`src/rtl/reg_file_pkg.sv`:
```
// rtl/reg_file_pkg.sv - shared constants and helpers for the parametrised register file
package reg_file_pkg;

  localparam int DEFAULT_WIDTH = 16;
  localparam int DEFAULT_DEPTH = 8;

  // Initial register image of the original CPU: entry i sits at bits [i*16 +: 16].
  localparam logic [DEFAULT_DEPTH*DEFAULT_WIDTH-1:0] CPU_RESET_IMAGE = {
    16'd5000, 16'd500, 16'd0, 16'd10000, 16'd1, 16'd100, 16'd1000, 16'd10
  };

  localparam int REG_A  = 0;
  localparam int REG_R2 = 2;

  function automatic int addr_width(input int depth);
    int w;
    w = 1;
    while ((1 << w) < depth) w = w + 1;
    return w;
  endfunction

endpackage

```
`src/rtl/reg_file_scoreboard.sv`:
```
// rtl/reg_file_scoreboard.sv - per-register busy bits: set on lock, cleared on writeback
module reg_file_scoreboard
  import reg_file_pkg::*;
#(
  parameter int DEPTH    = 8,
  parameter bit ZERO_REG = 1'b0,
  parameter int AW       = addr_width(DEPTH)
) (
  input  logic          clk,
  input  logic          rst,
  input  logic          wr_en,
  input  logic [AW-1:0] wr_addr,
  input  logic          lock_en,
  input  logic [AW-1:0] lock_addr,
  input  logic [AW-1:0] rd_addr_a,
  input  logic [AW-1:0] rd_addr_b,
  output logic          busy_a,
  output logic          busy_b
);

  logic [DEPTH-1:0] busy_q;
  logic [DEPTH-1:0] busy_d;

  // Lock is applied after the clear so a same-cycle lock and write leaves a fresh reservation.
  always_comb begin
    busy_d = busy_q;
    if (wr_en) busy_d[wr_addr] = 1'b0;
    if (lock_en) busy_d[lock_addr] = 1'b1;
    if (ZERO_REG) busy_d[0] = 1'b0;
  end

  always_ff @(posedge clk or posedge rst) begin
    if (rst) begin
      busy_q <= '0;
    end else begin
      busy_q <= busy_d;
    end
  end

  assign busy_a = busy_q[rd_addr_a] & ~(wr_en & (wr_addr == rd_addr_a));
  assign busy_b = busy_q[rd_addr_b] & ~(wr_en & (wr_addr == rd_addr_b));

endmodule

```
`src/rtl/reg_file_param.sv`:
```
// rtl/reg_file_param.sv - 2R1W register file with 1-cycle registered reads, write bypass and busy scoreboard
module reg_file_param
  import reg_file_pkg::*;
#(
  parameter int                     WIDTH      = 16,
  parameter int                     DEPTH      = 8,
  parameter int                     AW         = addr_width(DEPTH),
  parameter logic [DEPTH*WIDTH-1:0] RESET_VALS = CPU_RESET_IMAGE,
  parameter bit                     ZERO_REG   = 1'b0,
  parameter int                     DBG_ADDR0  = REG_A,
  parameter int                     DBG_ADDR1  = REG_R2
) (
  input  logic             clk,
  input  logic             rst,
  input  logic             rd_en,
  input  logic [AW-1:0]    rd_addr_a,
  input  logic [AW-1:0]    rd_addr_b,
  output logic [WIDTH-1:0] rd_data_a,
  output logic [WIDTH-1:0] rd_data_b,
  output logic             rd_valid,
  output logic             busy_a,
  output logic             busy_b,
  input  logic             wr_en,
  input  logic [AW-1:0]    wr_addr,
  input  logic [WIDTH-1:0] wr_data,
  input  logic             lock_en,
  input  logic [AW-1:0]    lock_addr,
  output logic [WIDTH-1:0] dbg_data0,
  output logic [WIDTH-1:0] dbg_data1
);

  localparam logic [AW-1:0] DBG0 = AW'(DBG_ADDR0);
  localparam logic [AW-1:0] DBG1 = AW'(DBG_ADDR1);

  logic [WIDTH-1:0] mem_q [DEPTH];
  logic [WIDTH-1:0] rd_data_a_q, rd_data_b_q;
  logic [WIDTH-1:0] rd_data_a_d, rd_data_b_d;
  logic             rd_valid_q;
  logic             wr_hit;

  assign wr_hit = wr_en & ~(ZERO_REG & (wr_addr == '0));

  reg_file_scoreboard #(
    .DEPTH    (DEPTH),
    .ZERO_REG (ZERO_REG),
    .AW       (AW)
  ) u_scoreboard (
    .clk       (clk),
    .rst       (rst),
    .wr_en     (wr_en),
    .wr_addr   (wr_addr),
    .lock_en   (lock_en),
    .lock_addr (lock_addr),
    .rd_addr_a (rd_addr_a),
    .rd_addr_b (rd_addr_b),
    .busy_a    (busy_a),
    .busy_b    (busy_b)
  );

  // Write-first: a same-cycle write to the read address is forwarded, except to a hard-wired zero.
  always_comb begin
    rd_data_a_d = mem_q[rd_addr_a];
    if (wr_en && wr_addr == rd_addr_a) rd_data_a_d = wr_data;
    if (ZERO_REG && rd_addr_a == '0) rd_data_a_d = '0;

    rd_data_b_d = mem_q[rd_addr_b];
    if (wr_en && wr_addr == rd_addr_b) rd_data_b_d = wr_data;
    if (ZERO_REG && rd_addr_b == '0) rd_data_b_d = '0;
  end

  always_ff @(posedge clk or posedge rst) begin
    if (rst) begin
      for (int i = 0; i < DEPTH; i++) begin
        mem_q[i] <= RESET_VALS[i*WIDTH +: WIDTH];
      end
      rd_data_a_q <= '0;
      rd_data_b_q <= '0;
      rd_valid_q  <= 1'b0;
    end else begin
      if (wr_hit) mem_q[wr_addr] <= wr_data;
      if (rd_en) begin
        rd_data_a_q <= rd_data_a_d;
        rd_data_b_q <= rd_data_b_d;
      end
      rd_valid_q <= rd_en & ~(busy_a | busy_b);
    end
  end

  assign rd_data_a = rd_data_a_q;
  assign rd_data_b = rd_data_b_q;
  assign rd_valid  = rd_valid_q;
  assign dbg_data0 = mem_q[DBG0];
  assign dbg_data1 = mem_q[DBG1];

endmodule

```
`config.mk`:
```
export PLATFORM = asap7
export DESIGN_NAME = reg_file_param
export DESIGN_NICKNAME = d
export VERILOG_FILES = /design/src/rtl/reg_file_pkg.sv /design/src/rtl/reg_file_scoreboard.sv /design/src/rtl/reg_file_param.sv
export SDC_FILE = /design/constraint.sdc
export NUM_CORES = 1
export LEC_CHECK = 0
export BUFFER_PORTS_ARGS = -buffer_cell BUFx2_ASAP7_75t_R
export CORE_MARGIN = 1
export CORE_UTILIZATION = 50
export CORNER = BC
export CTS_CLUSTER_DIAMETER = 40
export CTS_CLUSTER_SIZE = 20
export DETAILED_ROUTE_END_ITERATION = 16
export HOLD_SLACK_MARGIN = 10.0
export PLACE_DENSITY = 0.79
export SLEW_MARGIN = 10
export SYNTH_ARGS = -nofsm -noshare
export SYNTH_HDL_FRONTEND = slang
export SYNTH_HIERARCHICAL = 1
export SYNTH_MINIMUM_KEEP_SIZE = 0
export SYNTH_SLANG_ARGS = --single-unit
```
`constraint.sdc`:
```
# times in ps, capacitances in fF
create_clock -name clk -period 1288 [get_ports clk]
set_input_delay 128.8 -clock clk [delete_from_list [all_inputs] [get_ports clk]]
set_output_delay 128.8 -clock clk [all_outputs]
set_load 5 [all_outputs]
```
==> results of run 1 <==
## kinds of logic after synthesis
family                 synth area share, %
flip-flops                            41.2
buffers and inverters                 9.87
XOR/XNOR                              1.77
AND/OR/NAND/NOR                       18.7
other                               0.0562
AO/OA/AOI/OAI                         28.5
## where the power goes
| part | switching (mW) | internal (mW) | leakage (nW) |
|---|---|---|---|
| sequential | 0.0387 | 0.231 | 20.9 |
| clock | 0.0897 | 0.0880 | 4.68 |
| combinational | 0.109 | 0.114 | 60.9 |
## metrics by stage
| step | power (mW) | util, % | instance area, µm² |
|---|---|---|---|
| after global routing | 0.687 | 55.1 | 170 |
| after global placement | 0.492 | 53.1 | 164 |
| final | 0.670 | 55.1 | 170 |
| after CTS | 0.670 | 55.1 | 170 |
| after detailed placement | 0.494 | 53.1 | 164 |
| after floorplan | 0.469 | - | 163 |
## routing by layer
metal  share of wire [%]  wire length, µm  vias up  track usage [%]
M1                     -                -     3985                -
M2                    35             1230     6256             26.5
M3                    49             1710      900             21.9
M4                    14              477      110             3.09
M5                   2.9              101        0             2.70
M6                     0                0        0                0
M7                     0                0        -                0
## layout make-up
class	count	share of cell area (%)
flip-flops and latches	169	37.6
tie cells	169	4.34
repair buffers	103	4.48
multi-input cells	736	44.7
inverters	116	3.00
well taps	130	2.23
clock inverters	14	1.52
clock buffers	18	2.11
## state kept, by name (all words and copies together) (netlist names)
register / flops
dbg_data0: 16
dbg_data1: 16
mem_q: 96
rd_data_a: 16
rd_data_b: 16
rd_valid: 1
u_scoreboard/busy_q: 8
## synth_stat cells
library cell  count  share of area [%]
NAND2x1         234                 13
OA21x2          205                 13
DFFASRHQNx1     169                 41
INVx1           115                3.2
BUFx2           100                4.7
AND2x2           63                3.5
AO221x1          52                4.9
AO21x1           50                2.8
OA22x2           23                2.2
BUFx3            18                1.0
AO32x1           14                1.0
OAI21x1          11               0.82
AOI22x1          10               0.94
OR3x1            10               0.56
AOI21x1           9               0.67
XOR2x2            9               0.93
BUFx6f            8               0.75
NOR2x1            8               0.45
AO33x2            6               0.56
OA31x2            6               0.84
XNOR2x2           6               0.62
OR4x1             5               0.33
OA211x2           4               0.30
AND4x1            3               0.20
BUFx4f            2               0.15
OR2x2             2               0.11
TIEHIx1           2              0.056
XOR2x1            2               0.22
AND4x2            1              0.075
AND5x1            1              0.075
INVx2             1              0.037
NOR3x1            1               0.10
OR4x2             1              0.075
## worst reg2reg max path, delay by kind of cell (launching register included)
kind / cells / stage delay (ps)
compound gates: 3 / 66
flops: 1 / 51
simple gates: 2 / 19
## worst max-delay path by stage
stage	slack, ps	start	end	cells past startpoint
after floorplan	710	rst	dbg_data0[1]$_DFFE_PP1P_	1
after global placement	857	rd_addr_b[1]	busy_b	5
after detailed placement	854	rd_addr_b[1]	busy_b	5
after CTS	853	rd_addr_b[1]	busy_b	5
after global routing	849	rd_addr_b[1]	busy_b	5
final	858	rd_addr_b[1]	busy_b	5
==> out/metrics.csv, run 1 <==
metric,value,unit
dp.cells,1423,
fmax,2.33,GHz
wirelength,3520,µm
path_clk_slew,14,ps
core,309,µm²
power.leakage,86.5,nW
finalSetupTns,0,ps
clockBufferDepth,2,
drt_pre_antenna_iters,4,
setup_ws,858,ps
critPathRequiredTime,1159,ps
path_delay_family,buffers and inverters,
grt_pass1_wl,5400,µm
fin_crit_sh,33.4,%
dpl.hpwl,2150,µm
num_antenna_cells,0,
row_count,65,
routedWlPerCell,2.42,µm
finalHoldViolations,0,
avgSynthCellArea,0.135,µm²
hold_buffers,0,
holdWs,47.5,ps
path_buf_inv,2,
whs_endpoint,rd_data_b[12]$_DFFE_PP0P_,
syn_area,156,µm²
yosysSeqAreaShare,41.2,%
die_w,19.6,µm
tightest_slew,246,ps
setup_viol,0,
cts_setup_buffers,0,
vias,11300,
post_cts_resized,0,
fp.dieH,19.6,µm
end_kind,primary output,
synth_cell_types,33,
cts_tree,done,
path_class,input pin to primary output,
hp-start,rd_data_b[12]$_DFFE_PP0P_,
layout.nets,1345,
rrSetupSlack,1136,ps
regArea,64.1,µm²
via_per_inst,7.73,
fin_skew,5.44,ps
period_needed,430,ps
cts.htree.levels,4,
num_io_pins,100,
run_status,"complete, no violations",
reg2reg_to,rd_valid$_DFF_PP0_,
grt_overflow_total,0,
port_buffers,99,
ir_drop,1130,µV
rsz0062_at_grt,no,
clk_latency,66,ps
slew_violations,0,
grt_usage,11.1,%
post-place-ws,854,ps
synth_seq_cells,169,
syn_to_final_growth,9.43,%
initial_core_util,50.4,%
reg2reg_depth,5,
drive_gt1_share,34.9,%
syn_inst,1151,
slew_headroom,23.1,%
drc_errors,0,
final_cell_mix,"NAND2x1 (234), OA21x2 (205), DFFASRHQNx1 (169), TIEHIx1 (169), INVx1 (114)",
n_fill_cell,1600,
dieArea,386,µm²
yosysWarnings,33,
slowest_delay,61,ps
multi_input_area,76.1,µm²
critPathLaunchType,input pin,
cp_slowest_cell,BUFx2,
gp_congestion,0.565,
clkSinkCount,169,
min_delay_path_depth,3,
final_common_cell,NAND2x1,
grt_pass1_vias,9883,
cap_violations,0,
drtIter0Drc,358,
grt_max_degree,97,
hold_path.class,register to register,
power_density,3930,nW/µm²
stdcell_count,1455,
numCtsBuffers,17,
critical_path.most_common_cell,BUFx2,
critical_path.cell_chain,BUFx2 > XOR2x2 > OR4x1 > OA21x2 > BUFx2,
antenna_left,0,
path_max_fanout,60,
crit_arrival,301,ps
cts-root-buf,BUFx4,
rr_startpoint,u_scoreboard/busy_q[7]$_DFF_PP0_,
Power figures use the tool's default switching activity.
==> inputs of run 2 (changes only) <==
==> constraint.sdc (replaced) <==
# times in ps, capacitances in fF
create_clock -name clk -period 430 [get_ports clk]
set_input_delay 43 -clock clk [delete_from_list [all_inputs] [get_ports clk]]
set_output_delay 43 -clock clk [all_outputs]
set_load 5 [all_outputs]
==> run 2 against run 1 <==
Non-clock buffer count rose by 34. Die area did not move. Via count rose by 0.13%. Critical path depth did not move. Worst hold slack got worse by 36 ps. Setup slack got worse by 680 ps. Clock skew fell by 1.9 ps. Sequential power rose to 3.0 times the previous value. Count of clock-buffer cells in the layout rose by 4. Combinational power rose to 3.0 times the previous value. Global-route usage barely moved. Largest cell class unchanged. Largest power group unchanged.
==> out/metrics.csv, run 2 (synthesis gave the netlist of run 1 again) <==
metric,value,unit
run_status,"complete, no violations",
grt_overflow_total,0,
fp.dieH,19.6,µm
multi_input_area,76.1,µm²
fmax,4.01,GHz
critical_path.cell_chain,NAND2x1 > OA211x2 > AO21x1 > OA21x2 > BUFx2,
post-place-ws,162,ps
clkSinkCount,169,
num_antenna_cells,0,
total_power,2.00,mW
port_buffers,99,
wirelength,3530,µm
fin_skew,3.54,ps
grt_pass1_wl,5380,µm
dpl.hpwl,2240,µm
row_count,65,
clk_latency,64,ps
path_max_fanout,3,
tightest_slew,256,ps
holdWs,11.6,ps
die_w,19.6,µm
syn_to_final_growth,10.4,%
finalHoldViolations,0,
hold_buffers,21,
period_needed,249,ps
core,309,µm²
post_cts_resized,0,
via_per_inst,7.57,
regMostFlops,mem_q,
dieArea,386,µm²
initial_core_util,50.4,%
critPathRequiredTime,387,ps
clockBufferDepth,2,
stdcell_count,1488,
num_io_pins,100,
cp_slowest_cell,DFFASRHQNx1,
antenna_left,0,
routedWlPerCell,2.37,µm
final_cell_mix,"NAND2x1 (234), OA21x2 (205), DFFASRHQNx1 (169), TIEHIx1 (169), BUFx2 (124)",
fin_crit_sh,58.0,%
setup_ws,181,ps
gp_congestion,0.580,
path_clk_slew,12,ps
slowest_delay,50,ps
drc_errors,0,
hold_path.class,input pin to async pin,
end_kind,primary output,
cts_tree,done,
slew_violations,0,
largest_reg_flops,96,
final_core_util,55.6,%
drtIter0Drc,337,
dpl-instance-area,165,µm²
setup_viol,0,
grt_pass1_vias,9868,
drt_pre_antenna_iters,5,
regArea,64.1,µm²
finalSetupTns,0,ps
cap_violations,0,
layout.nets,1379,
final_common_cell,NAND2x1,
cts.htree.levels,4,
slew_headroom,19.9,%
rsz0062_at_grt,no,
drive_gt1_share,36.5,%
numCtsBuffers,17,
grt_usage,11.1,%
crit_arrival,206,ps
critPathLaunchType,register,
power_density,11600,nW/µm²
cts-root-buf,BUFx4,
ir_drop,3560,µV
dp.cells,1433,
power.leakage,88.7,nW
path_class,register to primary output,
n_fill_cell,1621,
design_area,172,µm²
grt_max_degree,120,
cts_setup_buffers,0,
vias,11300,
## run 2: final cells by class
type | count | area share (%)
timing repair buffer | 137 | 6.03
clock buffer | 22 | 2.44
sequential | 169 | 37.3
tie | 169 | 4.30
clock inverter | 9 | 0.458
tap | 130 | 2.21
inverter | 116 | 2.98
multi-input combinational | 736 | 44.3
## run 2: critical path, delay by kind of cell, from the launching register on
| kind | cells | cell delay (ps) |
|---|---|---|
| buffers and inverters | 1 | 20 |
| and+or+nand+nor | 1 | 8 |
| DFF | 1 | 50 |
| AOI/OAI and AO/OA | 3 | 64 |
## run 2: worst paths after layout
check,startpoint,slack (ps),cells past startpoint,end
worst max-delay path,u_scoreboard/busy_q[7]$_DFF_PP0_,181,5,busy_b
worst min-delay path,rst,12,4,mem_q[76]$_DFFE_PP0P_
worst max register to register,dbg_data1[15]$_DFFE_PP0P_,283,4,rd_data_a[15]$_DFFE_PP0P_
worst min register to register,dbg_data0[8]$_DFFE_PP0P_,48,2,dbg_data0[8]$_DFFE_PP0P_
max in group asynchronous,rst,283,4,dbg_data0[3]$_DFFE_PP1P_
min in group clk,lock_en,13,3,u_scoreboard/busy_q[0]$_DFF_PP0_
## run 2: where the power goes
part	leakage [nW]	internal [mW]	switching [mW]
clock network	4.52	0.282	0.234
logic	63.3	0.344	0.328
registers	20.9	0.693	0.115
total	88.7	1.32	0.677
## run 2: layer usage
metal	share of wire [%]	track usage (%)	routed length, µm
M2	35	26.8	1220
M5	2.8	2.46	98
M4	14	2.91	503
M7	0	0	0
M3	48	22.1	1710
M6	0	0	0
==> inputs of run 3 (changes only) <==
--- a/config.mk
+++ b/config.mk
@@ -5,6 +5,7 @@
 export SDC_FILE = /design/constraint.sdc
 export NUM_CORES = 1
 export LEC_CHECK = 0
+export ABC_AREA = 1
 export BUFFER_PORTS_ARGS = -buffer_cell BUFx2_ASAP7_75t_R
 export CORE_MARGIN = 1
 export CORE_UTILIZATION = 50
==> constraint.sdc (replaced) <==
# times in ps, capacitances in fF
create_clock -name clk -period 243 [get_ports clk]
set_input_delay 24.3 -clock clk [delete_from_list [all_inputs] [get_ports clk]]
set_output_delay 24.3 -clock clk [all_outputs]
set_load 5 [all_outputs]
==> run 3 against run 2 <==
Register-to-register slack worse by 180 ps. Routed wire length up 21%. Largest cell class unchanged. Synthesized area up 13%.
==> out/metrics.csv, run 3 <==
metric,value,unit
slew_headroom,58.6,%
rrSetupSlack,107,ps
grt_usage,12.1,%
slew_violations,0,
yosysTopAreaCell,DFFASRHQNx1,
post_cts_resized,0,
syn_to_final_growth,13.1,%
vias,13100,
initial_core_util,50.3,%
regArea,64.1,µm²
path_max_fanout,2,
core,348,µm²
path_buf_inv,2,
ir_drop,6810,µV
dp.cells,1659,
cap_violations,0,
rr_startpoint,dbg_data0[13]$_DFFE_PP0P_,
synthArstFlopShare,100,%
wl_m2,1550,µm
fin_skew,4.65,ps
synth.area.top_cells,"DFFASRHQNx1 (37%), OAI21x1 (15%), NOR2x1 (14%)",
drive_gt1_share,22.5,%
critical_path.most_common_cell,AOI21x1,
layout.nets,1650,
synth_seq_cells,169,
setup_viol,0,
drc_errors,0,
yosysSeqAreaShare,36.6,%
finalSetupTns,0,ps
hp-start,wr_data[15],
syn_area,175,µm²
clkSinkCount,169,
setup_ws,29.3,ps
dr_wl_m3,1990,µm
clk_latency,65,ps
gp_congestion,0.588,
cts-root-buf,BUFx4,
antenna_left,0,
grt_max_degree,41,
stdcell_count,1768,
period_needed,214,ps
regMostFlops,mem_q,
power.leakage,93.5,nW
dpl.hpwl,2870,µm
num_io_pins,100,
rsz0062_at_grt,no,
yosys.cell_count.top_type,NOR2x1,
fmax,4.68,GHz
finalHoldViolations,0,
critPathLaunch,u_scoreboard/busy_q[5]$_DFF_PP0_,
grt_overflow_total,0,
power_density,18100,nW/µm²
path_class,register to primary output,
cts.htree.levels,4,
dieArea,429,µm²
routedWlPerCell,2.42,µm
grt_pass1_vias,11500,
yosysWarnings,33,
grt_pass1_wl,6530,µm
syn_inst,1350,
slowest_delay,44,ps
drt_pre_antenna_iters,4,
largest_reg_flops,96,
die_w,20.7,µm
final_cell_mix,"NOR2x1 (274), OAI21x1 (221), BUFx2 (176), DFFASRHQNx1 (169), TIEHIx1 (169)",
critical_path.cell_chain,INVx1 > NAND2x1 > AOI21x1 > OAI21x1 > AOI21x1 > BUFx2,
critPathLaunchType,register,
num_antenna_cells,0,
crit_arrival,189,ps
synth_common_cells,"NOR2x1 (274), OAI21x1 (221), DFFASRHQNx1 (169)",
via_per_inst,7.40,
numCtsBuffers,17,
synth-main-ff-cell,DFFASRHQNx1,
n_fill_cell,1823,
path_clk_slew,16,ps
final_common_cell,NOR2x1,
hold_path.class,input pin to register,
path_delay_family,flip-flops,
row_count,69,
drtIter0Drc,287,
run_status,"complete, no violations",
end_kind,primary output,
cts_setup_buffers,0,
tightest_slew,133,ps
cp_slowest_cell,DFFASRHQNx1,
synth_cell_types,30,
clockBufferDepth,2,
fp.dieH,20.7,µm
wl_m4,669,µm
critPathRequiredTime,219,ps
cts_tree,done,
wirelength,4270,µm
avgSynthCellArea,0.130,µm²
multi_input_area,93.1,µm²
fin_crit_sh,87.9,%
post-place-ws,49.2,ps
port_buffers,99,
yosysTopAreaCellShare,36.6,%
## run 3: cell count changes after synthesis, sizes merged, moves of 10 or more
cell and change:
AND2 -58, OA21 -115, NAND2 -71, XOR2 -11, AO32 -14, OA22 -23, OAI21 +210, AO221 -52
AOI21 +68, NOR2 +269, NOR3 +21, OR3 -10, AOI22 -10
## run 3: final timing paths
| check | to | depth (start not counted) |
|---|---|---|
| setup / recovery | busy_b | 6 |
| hold / removal | dbg_data0[15]$_DFFE_PP0P_ | 5 |
| setup reg to reg | rd_data_b[13]$_DFFE_PP0P_ | 5 |
| hold reg to reg | rd_data_b[14]$_DFFE_PP0P_ | 3 |
| max in group asynchronous | mem_q[64]$_DFFE_PP1P_ | 7 |
| min in group asynchronous | dbg_data1[13]$_DFFE_PP0P_ | 6 |
## run 3: cell type report
type	instances	share of cell area [%]
Clock buffer	18	1.79
Clock inverter	14	1.21
Inverter	125	3.12
Multi-Input combinational cell	919	47.0
Sequential cell	169	32.3
Tap cell	138	2.03
Tie cell	169	3.73
Timing Repair Buffer	216	8.77
## run 3: cell families after synthesis
group	Yosys count	share of synthesized area [%]
xor+xnor	8	0.799
buf+inv	260	10.2
flops	169	36.6
simple gates	473	24.8
compound gates	438	27.6
other cells	2	0.0499
## run 3: what timing repair did
action	4_1_cts	5_1_grt
endpoints found under the hold margin	258	3
hold buffers	75	2
endpoints found under the setup margin	0	0
## run 3: layer usage
metal  share of wire, %  track usage (%)  up-vias
M3                   47             23.1     1143
M5                  1.5             1.93        0
M4                   16             3.56       79
M1                    -                -     4621
M2                   36             31.0     7235
M7                    0                0        -
M6                    0                0        0
## run 3: stage by stage
stage | hold slack (ps) | util [%] | total power [mW] | instance area [µm²]
floorplan | 21.6 | - | 2.47 | 183
global placement | 36.4 | 53.6 | 2.63 | 187
detailed placement | 36.4 | 53.6 | 2.65 | 187
CTS | 10.3 | 56.9 | 3.58 | 198
global route | 10.5 | 56.9 | 3.68 | 198
finish | 10.5 | 56.9 | 3.59 | 198
## run 3: report_power, final
group	internal (mW)	switching, mW	total, mW
registers	1.17	0.233	1.41
clock network	0.450	0.465	0.915
logic	0.520	0.746	1.27
total	2.14	1.44	3.59
## run 3: worst register-to-register path: cells and delay by family, from the launching register on
family             cells  stage delay, ps
DFF                    1              56
AOI/OAI and AO/OA      2              30
and+or+nand+nor        3              35
